File: src/rtl/wb_sel_arb.sv
// ============================================================================
// Module   : wb_sel_arb
// Summary  : N-source writeback result selector with fixed-priority or
//            round-robin arbitration and a one-entry output register.
// Revision : 1.0 - initial release
// ============================================================================
`default_nettype none

module wb_sel_arb #(
  parameter int WIDTH   = 32,
  parameter int NUM_SRC = 4,
  parameter int RR_MODE = 1,
  localparam int SRC_W  = (NUM_SRC > 1) ? $clog2(NUM_SRC) : 1
) (
  input  logic                       clk,
  input  logic                       rst_n,
  input  logic [NUM_SRC-1:0]         src_valid,
  input  logic [NUM_SRC*WIDTH-1:0]   src_data,
  output logic [NUM_SRC-1:0]         src_ready,
  output logic                       out_valid,
  output logic [WIDTH-1:0]           out_data,
  output logic [SRC_W-1:0]           out_src,
  input  logic                       out_ready
);

  localparam logic [SRC_W-1:0] C_LAST_IDX = SRC_W'(NUM_SRC - 1);

  logic                 r_out_valid;
  logic [WIDTH-1:0]     r_out_data;
  logic [SRC_W-1:0]     r_out_src;
  logic [SRC_W-1:0]     r_ptr;

  logic                 w_load_en;
  logic                 w_gnt_any;
  logic [SRC_W-1:0]     w_gnt_idx;
  logic                 w_xfer;
  logic [WIDTH-1:0]     w_sel_data;
  logic [SRC_W-1:0]     w_ptr_nxt;

  function automatic logic [SRC_W-1:0] f_lowest(input logic [NUM_SRC-1:0] v);
    f_lowest = '0;
    for (int i = NUM_SRC - 1; i >= 0; i--) begin
      if (v[i]) f_lowest = SRC_W'(i);
    end
  endfunction

  assign w_load_en = !r_out_valid || out_ready;
  assign w_gnt_any = |src_valid;

  generate
    if (RR_MODE != 0) begin : g_rr
      logic [NUM_SRC-1:0] w_mask;
      logic [NUM_SRC-1:0] w_req_hi;

      for (genvar i = 0; i < NUM_SRC; i++) begin : g_mask
        assign w_mask[i] = (SRC_W'(i) >= r_ptr);
      end

      // Requests at or above the pointer take precedence; otherwise wrap to
      // the lowest-index request below it.
      assign w_req_hi  = src_valid & w_mask;
      assign w_gnt_idx = (|w_req_hi) ? f_lowest(w_req_hi) : f_lowest(src_valid);
    end else begin : g_fp
      assign w_gnt_idx = f_lowest(src_valid);
    end
  endgenerate

  assign w_xfer = w_load_en && w_gnt_any;

  generate
    for (genvar i = 0; i < NUM_SRC; i++) begin : g_rdy
      assign src_ready[i] = rst_n && w_xfer && (w_gnt_idx == SRC_W'(i));
    end
  endgenerate

  always_comb begin
    w_sel_data = '0;
    for (int i = 0; i < NUM_SRC; i++) begin
      if (w_gnt_idx == SRC_W'(i)) w_sel_data = src_data[i*WIDTH +: WIDTH];
    end
  end

  assign w_ptr_nxt = (w_gnt_idx == C_LAST_IDX) ? '0 : w_gnt_idx + SRC_W'(1);

  always_ff @(posedge clk or negedge rst_n) begin
    if (!rst_n) begin
      r_out_valid <= 1'b0;
      r_out_data  <= '0;
      r_out_src   <= '0;
      r_ptr       <= '0;
    end else begin
      if (w_xfer) begin
        r_out_valid <= 1'b1;
        r_out_data  <= w_sel_data;
        r_out_src   <= w_gnt_idx;
        r_ptr       <= w_ptr_nxt;
      end else if (out_ready) begin
        r_out_valid <= 1'b0;
      end
    end
  end

  assign out_valid = r_out_valid;
  assign out_data  = r_out_data;
  assign out_src   = r_out_src;

endmodule

`default_nettype wire

File: config.mk
export PLATFORM = asap7
export DESIGN_NAME = wb_sel_arb
export DESIGN_NICKNAME = d
export VERILOG_FILES = /design/src/rtl/wb_sel_arb.sv
export SDC_FILE = /design/constraint.sdc
export NUM_CORES = 1
export LEC_CHECK = 0
export BUFFER_PORTS_ARGS = -buffer_cell BUFx3_ASAP7_75t_R
export CORE_MARGIN = 1
export CORE_UTILIZATION = 31
export CORNER = TC
export CTS_BUF_LIST = BUFx8_ASAP7_75t_R
export CTS_CLUSTER_DIAMETER = 10
export DETAILED_ROUTE_END_ITERATION = 16
export GPL_TIMING_DRIVEN = 0
export SYNTH_ARGS = -nofsm -noshare
export SYNTH_HDL_FRONTEND = slang
export SYNTH_SLANG_ARGS = --single-unit
File: constraint.sdc
# times in ps, capacitances in fF
create_clock -name clk -period 358 [get_ports clk]
set_clock_uncertainty 5 [all_clocks]
set_input_delay 35.8 -clock clk [delete_from_list [all_inputs] [get_ports clk]]
set_output_delay 35.8 -clock clk [all_outputs]
set_load 0.5 [all_outputs]
# After elaboration in Yosys (flattened, before gate mapping)
# Index checks and enable logic that the tools add are counted.
[word_totals]
regBits = 37
in_bits = 135
elab_cells = 40
output_inout_bits = 39
[op_classes]
order_cmp = 3
add_sub_neg = 1
mux = 16
eq_ne = 3
n_reduce_logical = 12
bitwise_logic = 1
[ops]
columns = ["op", "count"]
rows = [
  ["$mux 32", 4],
  ["$mux 2", 10],
  ["$reduce_or 4->1", 2],
  ["$logic_and 1x1->1", 6],
  ["$and 4x4->4", 1],
  ["$eq 2x2->1 const B", 2],
  ["$ge 1x2->1 const A", 2],
  ["$add 2x1->2 const B", 1],
  ["$eq 2x1->1 const B", 1],
  ["$ge 2x2->1 const A", 1],
  ["$logic_not 2->1", 1],
  ["$mux 1", 2],
  ["$reduce_bool 2->1", 1],
  ["$logic_not 1->1", 1],
  ["$logic_or 1x1->1", 1],
]

# Logic depth before layout (Yosys ltp)
# Gate-level depths: netlist of run 1.
[depth]
word_depth = 12
depth_mapped = 8

# Worst setup path after synthesis of run 1
# OpenSTA, ideal clock, no wires.
[synth_timing]
kind = "flip-flop to flip-flop"
from = "register r_ptr[1]"
to = "register r_out_data[10], in the netlist out_data[10]"
setup_slack_ps = 80.9
synth_period_minus_slack_ps = 277.1
arrival_ps = 253.3
setup_time_ps = 18.8
stages_incl_launch_ff = 8
path_cell_list = "DFFASRHQNx1 -> BUFx6f -> AND2x4 -> AO21x1 -> AOI221x1 -> BUFx6f -> OA21x2 -> OA22x2"
[synth_between]
elab_chain_len = 11
word_cells_on_any_way = 17
classes_between = "3 x order compare; 3 x eq/ne; 8 x mux; 1 x bitwise; 2 x reduce/logical"
[synth_lines]
columns = ["element", "line", "source"]
rows = [
  ["start, declared", "31", "logic [SRC_W-1:0] r_ptr;"],
  ["start signal, assigned", "96", "r_ptr <= w_ptr_nxt;"],
  ["$ge 2x2->1", "56", "assign w_mask[i] = (SRC_W'(i) >= r_ptr);"],
  ["$and 4x4->4 (*)", "61", "assign w_req_hi = src_valid & w_mask;"],
  ["$mux 2 (3 in series)", "43", "if (v[i]) f_lowest = SRC_W'(i);"],
  ["$mux 2 (*)", "62", "assign w_gnt_idx = (|w_req_hi) ? f_lowest(w_req_hi) : f_lowest(src_valid);"],
  ["$logic_not 2->1", "79", "if (w_gnt_idx == SRC_W'(i)) w_sel_data = src_data[i*WIDTH +: WIDTH];"],
  ["$mux 32 (3 in series)", "79", ""],
  ["$mux 32 (*)", "79", ""],
  ["end signal, assigned", "94", "r_out_data <= w_sel_data;"],
  ["end, declared", "29", "logic [WIDTH-1:0] r_out_data;"],
]
# Mark *: on every way between the ends. The rest lies on a longest branch, timed or not.
# A chain may end at the register's enable or synchronous reset.

# Worst setup path after layout of run 1
[layout_timing]
from = "register r_ptr[0]"
to = "output port src_ready[0]"
[layout_between]
elab_chain_len = 8
word_cells_on_any_way = 11
classes_between = "3 x order compare; 4 x mux; 1 x bitwise; 3 x reduce/logical"
[layout_lines]
columns = ["element", "line", "source"]
rows = [
  ["$ge 2x2->1", "56", ""],
  ["$and 4x4->4 (*)", "61", ""],
  ["$mux 2 (3 in series)", "43", ""],
  ["$mux 2 (*)", "62", ""],
  ["$logic_not 2->1 (*)", "72", "assign src_ready[i] = rst_n && w_xfer && (w_gnt_idx == SRC_W'(i));"],
  ["$logic_and 1x1->1 (*)", "72", ""],
  ["end, declared", "19", "output logic [NUM_SRC-1:0] src_ready,"],
]
# Marks and branches as above.

==> results of run 1 <==
timing repair:
item                                    4_1_cts  5_1_grt
hold buffers                                  0        0
gates resized for setup                       0        1
setup buffers                                 0        2
endpoints found under the setup margin        0        1
layer usage:
metal | vias up | GRT usage [%] | share of wire, % | routed length [um]
M2 | 2476 | 20.2 | 39 | 619
M3 | 325 | 17.2 | 45 | 725
M7 | - | 0 | 0 | 0
M4 | 93 | 3.94 | 9.6 | 154
M5 | 0 | 3.79 | 6.5 | 105
M6 | 0 | 0 | 0 | 0
M1 | 1653 | - | - | -
cell type report:
class                   instances  area (um2)  area share (%)
multi-input cells             205        27.9            40.8
flip-flops and latches         37        14.0            20.5
well taps                      90        2.62            3.84
clock inverters                 3       0.204           0.299
tie cells                      37        1.62            2.37
repair buffers                173        15.1            22.2
clock buffers                   5       0.875            1.28
plain buffers                  38        4.01            5.87
inverters                      42        1.90            2.78
worst max-delay path, cell delays in order (launching register included):
cell	delay, ps
DFFASRHQNx1	62
BUFx6f	27
INVx3	12
AND4x1	32
BUFx6f	21
OR3x2	29
BUFx6f	26
AND3x1	26
BUFx3	18
cells in the final DEF (no fill, tap or decap), types with 2 or more instances in the layout:
master / instances
AND2x2: 2
AND3x1: 8
AO21x1: 10
AO221x1: 33
BUFx12f: 3
BUFx2: 21
BUFx3: 179
BUFx6f: 8
BUFx8: 5
DFFASRHQNx1: 37
INVx1: 39
INVx2: 3
INVx3: 3
NAND2x1: 2
NOR2x1: 3
OA211x2: 36
OA21x2: 38
OA22x2: 32
OA31x2: 32
TIEHIx1: 37
per-stage QoR:
stage	setup WS, ps	cell area, um2	util, %	total power [mW]
final	8.45	68.3	45.4	0.584
after floorplan	80.9	49.4	-	0.377
after global placement	53.1	67.0	44.6	0.483
after detailed placement	51.1	67.0	44.6	0.486
after global routing	0.428	68.3	45.4	0.606
after CTS	1.54	68.1	45.3	0.584
sequential cells by signal (all words and copies together), names as in the netlist:
register,count
r_ptr,2
out_valid,1
out_src,2
out_data,32
logic make-up (layout without fill, tap and decap cells):
group / after synthesis / in the layout / synth area share, %
simple gates: 20 / 20 / 3.87
flops: 37 / 37 / 29.3
other cells: 1 / 37 / 0.0914
buf+inv: 80 / 261 / 12.3
compound gates: 185 / 185 / 54.4
path summary, 6_finish.rpt:
path	start	endpoint	slack, ps	cells past startpoint
setup reg to reg	r_ptr[1]	out_data[7]	39	7
hold / removal	rst_n	out_valid	-2	1
setup / recovery	r_ptr[0]	src_ready[0]	8	8
min in group clk	out_ready	out_valid	8	3
max in group asynchronous	rst_n	out_data[31]	316	1
hold reg to reg	out_src[1]	out_src[1]	66	2
power groups by stage:
stage / clock network, mW / logic, mW / registers, mW
floorplan: 0 / 0.216 / 0.161
global placement: 0 / 0.321 / 0.162
detailed placement: 0 / 0.323 / 0.162
CTS: 0.100 / 0.324 / 0.160
global route: 0.105 / 0.340 / 0.161
finish: 0.0992 / 0.325 / 0.160
==> impl_metrics.csv, run 1 <==
group,metric,value,unit
synth,synthTopCellsByCount,"INVx1, OA21x2, DFFASRHQNx1",
critical_path,critPathArrivalTime,309,ps
die,dieArea,208,um2
power_and_ir_drop,peakVddDrop,2.28,mV
power_and_ir_drop,p_int,0.391,mW
die,initial_core_util,31.8,%
power_and_ir_drop,switching_share,33.1,%
synth,synthArstFlopShare,100,%
finish,area_delta_synth_final,42.7,%
flow_run,max-cap-violations,0,
timing,rsz0062_at_grt,"no",
place,globalplace.congestion,0.552,
clock_network,path_clk_slew,16,ps
outcome,status,"finished, violations left",
synth,ys.flop_type,"DFFASRHQNx1",
outcome,violations,"hold timing",
detailed_routing,drc,0,
power_and_ir_drop,powerDensity,8550,nW/um2
detailed_routing,drtIter0Drc,187,
detailed_routing,first_pass_iters,4,
place,io_buffer_count,171,
die,io_pins,174,
synth,synth.ff_latch_count,37,
synth,syn_area_per_cell,0.148,um2
die,num_rows,45,
power_and_ir_drop,p_sw,0.193,mW
synth,synthTopCellsByArea,"DFFASRHQNx1, OA31x2, AO221x1",
critical_path,critPathLaunchType,"flip-flop",
synth,yosysTopAreaCell,"DFFASRHQNx1",
power_and_ir_drop,pwr-share-seq,27.4,%
synth,synth_most_common_cell,"INVx1",
detailed_routing,via_count,4547,
timing,worst_pin_slew,136,ps
synth,yosysWarnings,1,
global_routing,gr-total-overflow,0,
critical_path,crit_required,317,ps
timing,setup_tns,0,ps
die,core_area,150,um2
finish,layout.nets,674,
die,die-height,14.4,um
synth,synth_area,47.8,um2
finish,drive_above_1_share,67.6,%
global_routing,track_usage,9.20,%
finish,fillCellCount,793,
finish,instances_no_fill,630,
clock_network,clock_latency,49,ps
clock_network,cts_made_buffers,5,
timing,finalSetupViolCount,0,
clock_network,cts_max_level,2,
power_and_ir_drop,p_leak,52.7,nW
timing,hold-worst-slack,-2.33,ps
global_routing,grt_max_degree,42,
detailed_routing,drt-total-wl,1610,um
power_and_ir_drop,pwr-share-comb,55.6,%
clock_network,cts-root-buf,"BUFx8",
timing,fin_crit,350,ps
timing,max_freq,2860,MHz
synth,synth_cells,323,
timing,slew_headroom,57.4,%
critical_path,cp_max_fo,9,
detailed_routing,ant_nets,0,
timing,finalCritPeriodShare,97.6,%
place,placed_cells,620,
die,fp.dieW,14.4,um
min_path,hold_class,"primary input to async pin",
finish,num_antenna_cells,0,
critical_path,end_kind,"output pin",
place,hpwlAfterDp,1210,um
critical_path,crit_type,"flip-flop to output pin",
synth,synthDistinctLibCells,28,
power_and_ir_drop,pwr-share-clk,17.0,%
synth,synth_top_area_share,29.3,%
clock_network,clockBufferDepth,2,
clock_network,cts_sinks,37,
detailed_routing,wl_per_cell,2.55,um
clock_network,cts_tree,"built",
synth,ys_seq_area_share,29.3,%
timing,hold_violations,2,
global_routing,first_global_vias,4383,
global_routing,grt_pass1_wl,2380,um
detailed_routing,drt-vias-per-instance,7.22,
timing,slew_viol_final,0,
(Power assumes the default switching activity.)
==> run 2, diff against run 1 <==
==> constraint.sdc (replaced) <==
# times in ps, capacitances in fF
create_clock -name clk -period 358 [get_ports clk]
set_clock_uncertainty 5 [all_clocks]
set_input_delay 53.7 -clock clk [delete_from_list [all_inputs] [get_ports clk]]
set_output_delay 53.7 -clock clk [all_outputs]
set_load 0.5 [all_outputs]
==> impl_metrics.csv, run 2 (same netlist as run 1, synthesis figures left out) <==
group,metric,value,unit
outcome,status,"complete, no violations",
flow_run,max-cap-violations,0,
timing,finalSetupViolCount,0,
global_routing,grt_util_m4,3.96,%
clock_network,clockBufferDepth,2,
detailed_routing,drt-vias-per-instance,7.15,
die,fp.dieW,14.4,um
global_routing,first_global_vias,4377,
die,initial_core_util,31.8,%
critical_path,reg2reg_from,"r_ptr[1]",
timing,worst_pin_slew,136,ps
timing,slew_viol_final,0,
power_and_ir_drop,pwr-share-seq,27.4,%
place,io_buffer_count,171,
timing,rsz0062_at_grt,"no",
power_and_ir_drop,switching_share,32.9,%
detailed_routing,first_pass_iters,4,
power_and_ir_drop,p_sw,0.192,mW
finish,num_antenna_cells,0,
detailed_routing,drtIter0Drc,187,
finish,drive_above_1_share,67.7,%
die,core_area,150,um2
detailed_routing,ant_nets,0,
finish,final_common_cell,"BUFx3",
die,io_pins,174,
clock_network,hold_buffers,0,
clock_network,cts_sinks,37,
finish,area_delta_synth_final,42.9,%
die,num_rows,45,
die,dieArea,208,um2
power_and_ir_drop,powerDensity,8540,nW/um2
critical_path,reg2reg_depth,7,
timing,max_freq,2880,MHz
timing,fin_ws,10.6,ps
timing,setup_tns,0,ps
clock_network,cts_max_level,2,
global_routing,grt_pass1_wl,2370,um
timing,hold_violations,0,
power_and_ir_drop,p_leak,52.9,nW
die,die-height,14.4,um
clock_network,clock_latency,49,ps
critical_path,rrSetupSlack,39,ps
critical_path,critPathArrivalTime,289,ps
critical_path,end_kind,"output pin",
place,place_ws,40.1,ps
global_routing,grt.m2_usage,20.2,%
critical_path,crit_required,299,ps
finish,layout.nets,675,
place,placed_cells,620,
min_path,hold_class,"primary input to async pin",
critical_path,rr_endpoint,"out_data[7]",
global_routing,track_usage,9.17,%
power_and_ir_drop,peakVddDrop,2.31,mV
clock_network,cts_tree,"built",
timing,finalCritPeriodShare,97.0,%
timing,fin_crit,347,ps
clock_network,cts_made_buffers,5,
timing,slew_headroom,57.6,%
critical_path,cp_max_fo,10,
finish,final_cell_mix,"BUFx3, INVx1, OA21x2",
clock_network,path_clk_slew,17,ps
finish,multi_input_area,27.9,um2
finish,regArea,14.0,um2
power_and_ir_drop,p_int,0.391,mW
global_routing,grt_max_degree,42,
power_and_ir_drop,pwr-share-clk,16.9,%
global_routing,busiest_layer,"M2",
global_routing,gr-total-overflow,0,
clock_network,cts-root-buf,"BUFx8",
global_routing,use_m3,17.0,%
detailed_routing,drc,0,
detailed_routing,wl_per_cell,2.53,um
finish,fillCellCount,795,
critical_path,crit_type,"flip-flop to output pin",
critical_path,critPathLaunchType,"flip-flop",
power_and_ir_drop,p_total,0.584,mW
finish,largest_reg_flops,32,
finish,instances_no_fill,631,
detailed_routing,via_count,4511,
power_and_ir_drop,pwr-share-comb,55.7,%
place,globalplace.congestion,0.552,
place,hpwlAfterDp,1210,um
detailed_routing,drt-total-wl,1590,um
## run 2: cell types whose count changed in the layout (fill, tap and decap cells not counted)
| cell | change |
|---|---|
| BUFx2 | -2 |
| BUFx3 | +3 |
## run 2: worst max path at each step
stage	from	endpoint	slack, ps	depth (start not counted)
CTS	r_ptr[0]	src_ready[0]	5	8
detailed placement	r_ptr[1]	src_ready[0]	40	7
global placement	r_ptr[1]	src_ready[0]	41	7
finish	r_ptr[0]	src_ready[0]	11	8
global route	r_ptr[0]	src_ready[0]	0.7	8
floorplan	r_ptr[1]	out_data[10]	81	7
## run 2: critical path, cell delays in order, from the launching register on
cell	delay, ps
DFFASRHQNx1	62
BUFx6f	26
INVx3	11
AND4x1	33
BUFx6f	19
OR3x2	20
BUFx6f	21
AND3x1	26
BUFx3	18
## run 2: area by class of cell
cell class / instances / share of cell area, %
plain buffers: 35 / 5.52
clock buffers: 5 / 1.28
clock inverters: 3 / 0.299
inverters: 42 / 2.77
multi-input cells: 205 / 40.8
flip-flops and latches: 37 / 20.5
well taps: 90 / 3.84
tie cells: 37 / 2.37
repair buffers: 177 / 22.6
## run 2: per-stage QoR
step	utilization (%)	cell area [um2]	hold WS, ps
final	45.5	68.4	17.1
after global routing	45.5	68.4	19.1
after CTS	45.3	68.0	18.9
after detailed placement	44.6	67.0	66.8
after global placement	44.6	67.0	66.5
after floorplan	-	49.4	27.5
## run 2: routing by layer
layer	routed length [um]	part of all wire, %
M3	712	45
M2	608	38
M7	0	0
M5	106	6.6
M4	167	10
M6	0	0
## run 2: power by group through the flow
stage / Sequential, mW / Combinational (mW) / Clock, mW
4_1_cts: 0.160 / 0.324 / 0.100
3_3_place_gp: 0.162 / 0.321 / 0
5_1_grt: 0.161 / 0.341 / 0.105
2_1_floorplan: 0.161 / 0.216 / 0
3_5_place_dp: 0.162 / 0.323 / 0
6_report: 0.160 / 0.325 / 0.0988
## run 2: timing repair
| item | CTS | global route |
|---|---|---|
| gates resized for setup | 1 | 0 |
| setup endpoints to repair | 3 | 2 |
| endpoints found under the hold margin | 0 | 0 |
| setup buffers | 1 | 5 |
| cloned | 0 | 0 |
| pin swaps | 1 | 1 |
==> run 3, diff against run 2 <==
--- a/config.mk
+++ b/config.mk
@@ -7,12 +7,13 @@
 export LEC_CHECK = 0
 export BUFFER_PORTS_ARGS = -buffer_cell BUFx3_ASAP7_75t_R
 export CORE_MARGIN = 1
-export CORE_UTILIZATION = 31
+export CORE_UTILIZATION = 50
 export CORNER = TC
 export CTS_BUF_LIST = BUFx8_ASAP7_75t_R
 export CTS_CLUSTER_DIAMETER = 10
 export DETAILED_ROUTE_END_ITERATION = 16
 export GPL_TIMING_DRIVEN = 0
+export PLACE_DENSITY = 0.84
 export SYNTH_ARGS = -nofsm -noshare
 export SYNTH_HDL_FRONTEND = slang
 export SYNTH_SLANG_ARGS = --single-unit
==> impl_metrics.csv, run 3 (same netlist as run 1, synthesis figures left out) <==
group,metric,value,unit
critical_path,rr_endpoint,"out_data[17]",
timing,finalCritPeriodShare,97.4,%
finish,num_antenna_cells,0,
place,globalplace.congestion,0.559,
clock_network,cts_tree,"built",
die,io_pins,174,
critical_path,max_stage_delay,69,ps
finish,largest_reg_flops,32,
finish,drive_above_1_share,67.2,%
power_and_ir_drop,p_leak,52.5,nW
finish,area_delta_synth_final,41.1,%
finish,fillCellCount,525,
clock_network,path_clk_slew,17,ps
global_routing,grt_pass1_wl,2170,um
finish,regArea,14.0,um2
detailed_routing,via_count,4490,
finish,final_cell_mix,"BUFx3, INVx1, OA21x2",
timing,finalSetupViolCount,0,
finish,final_common_cell,"BUFx3",
critical_path,cp_max_fo,10,
finish,final_core_util,73.5,%
power_and_ir_drop,powerDensity,8630,nW/um2
clock_network,clock_latency,48,ps
timing,fin_ws,9.40,ps
detailed_routing,drtIter0Drc,194,
die,initial_core_util,52.1,%
critical_path,crit_required,299,ps
timing,rsz0062_at_grt,"no",
critical_path,reg2reg_from,"r_ptr[1]",
outcome,status,"complete, no violations",
critical_path,cp_slowest_cell,"DFFASRHQNx1",
die,die-height,11.8,um
flow_run,max-cap-violations,0,
die,dieArea,139,um2
critical_path,crit_type,"flip-flop to output pin",
place,hpwlAfterDp,1130,um
timing,max_freq,2870,MHz
global_routing,track_usage,12.3,%
critical_path,critPathArrivalTime,290,ps
critical_path,cpMostUsedCell,"OA21x2",
critical_path,end_kind,"output pin",
detailed_routing,drc,0,
global_routing,gr-total-overflow,0,
global_routing,first_global_vias,4497,
finish,layout.nets,671,
die,fp.dieW,11.8,um
clock_network,cts-root-buf,"BUFx8",
min_path,hold_class,"primary input to async pin",
timing,fin_crit,349,ps
clock_network,cts_sinks,37,
clock_network,cts_made_buffers,5,
critical_path,cp-startpoint,"r_ptr[1]",
die,core_area,91.9,um2
power_and_ir_drop,peakVddDrop,3.72,mV
timing,worst_pin_slew,130,ps
die,num_rows,35,
critical_path,path_cells,"BUFx6f -> OA21x2 -> OA21x2 -> BUFx2 -> AND3x1 -> BUFx3",
timing,hold_violations,0,
power_and_ir_drop,p_total,0.583,mW
critical_path,reg2reg_depth,7,
detailed_routing,drt-total-wl,1420,um
critical_path,critPathLaunchType,"flip-flop",
detailed_routing,first_pass_iters,4,
detailed_routing,drt-vias-per-instance,7.40,
clock_network,clockBufferDepth,2,
timing,slew_viol_final,0,
detailed_routing,wl_per_cell,2.34,um
timing,hold-worst-slack,14.0,ps
global_routing,grt_max_degree,42,
critical_path,cp-endpoint,"src_ready[1]",
clock_network,cts_max_level,2,
critical_path,rrSetupSlack,44,ps
clock_network,hold_buffers,0,
place,place_ws,47.2,ps
finish,multi_input_area,27.9,um2
timing,setup_tns,0,ps
timing,slew_headroom,59.3,%
detailed_routing,ant_nets,0,
place,io_buffer_count,171,
-- run 3: cell count changes in the layout (fill, tap and decap cells not counted), sizes merged --
cell | previous run | this run
INV | 45 | 44
BUF | 217 | 214
-- run 3: layout make-up --
cell class,count,share of cell area (%)
multi-input cells,205,41.3
repair buffers,172,22.3
flip-flops and latches,37,20.8
plain buffers,36,5.70
well taps,70,3.02
inverters,42,2.81
tie cells,37,2.40
clock buffers,6,1.55
clock inverters,2,0.173
-- run 3: critical path, delay by kind of cell, from the launching register on --
kind | cells | cell delay, ps
buf+inv | 3 | 84
simple gates | 1 | 25
flops | 1 | 69
compound gates | 2 | 58
-- run 3: how the worst min path moves through the flow --
stage               cells after the start        from     endpoint  slack (ps)
global placement                        2  out_src[1]   out_src[1]          65
floorplan                               0       rst_n  out_data[0]          28
global route                            1       rst_n   out_src[1]          16
CTS                                     1       rst_n    out_valid          18
detailed placement                      2  out_src[1]   out_src[1]          67
finish                                  1       rst_n    out_valid          14
-- run 3: what timing repair did --
action | in CTS | in global routing
pin swaps | 1 | 0
endpoints found under the setup margin | 1 | 2
setup buffers | 1 | 0
hold endpoints to repair | 0 | 0
resized for setup | 1 | 0
-- run 3: routing by layer --
layer  track usage [%]  wire (um)  vias to the layer above
M7                   0          0                        -
M6                   0          0                        0
M5                6.90        135                        0
M4                3.68        192                      111
M3                24.2        652                      379
M2                25.9        436                     2353
M1                   -          -                     1647
-- run 3: power breakdown --
| part | total, mW | switching (mW) | internal, mW |
|---|---|---|---|
| clock | 0.102 | 0.0437 | 0.0585 |
| sequential | 0.160 | 0.00895 | 0.151 |
| combinational | 0.321 | 0.133 | 0.187 |
-- run 3: through the flow --
step,std cells,cell area (um2)
after floorplan,359,49.4
after global placement,600,66.4
after detailed placement,600,66.4
after CTS,609,67.7
after global routing,607,67.5
final,607,67.5
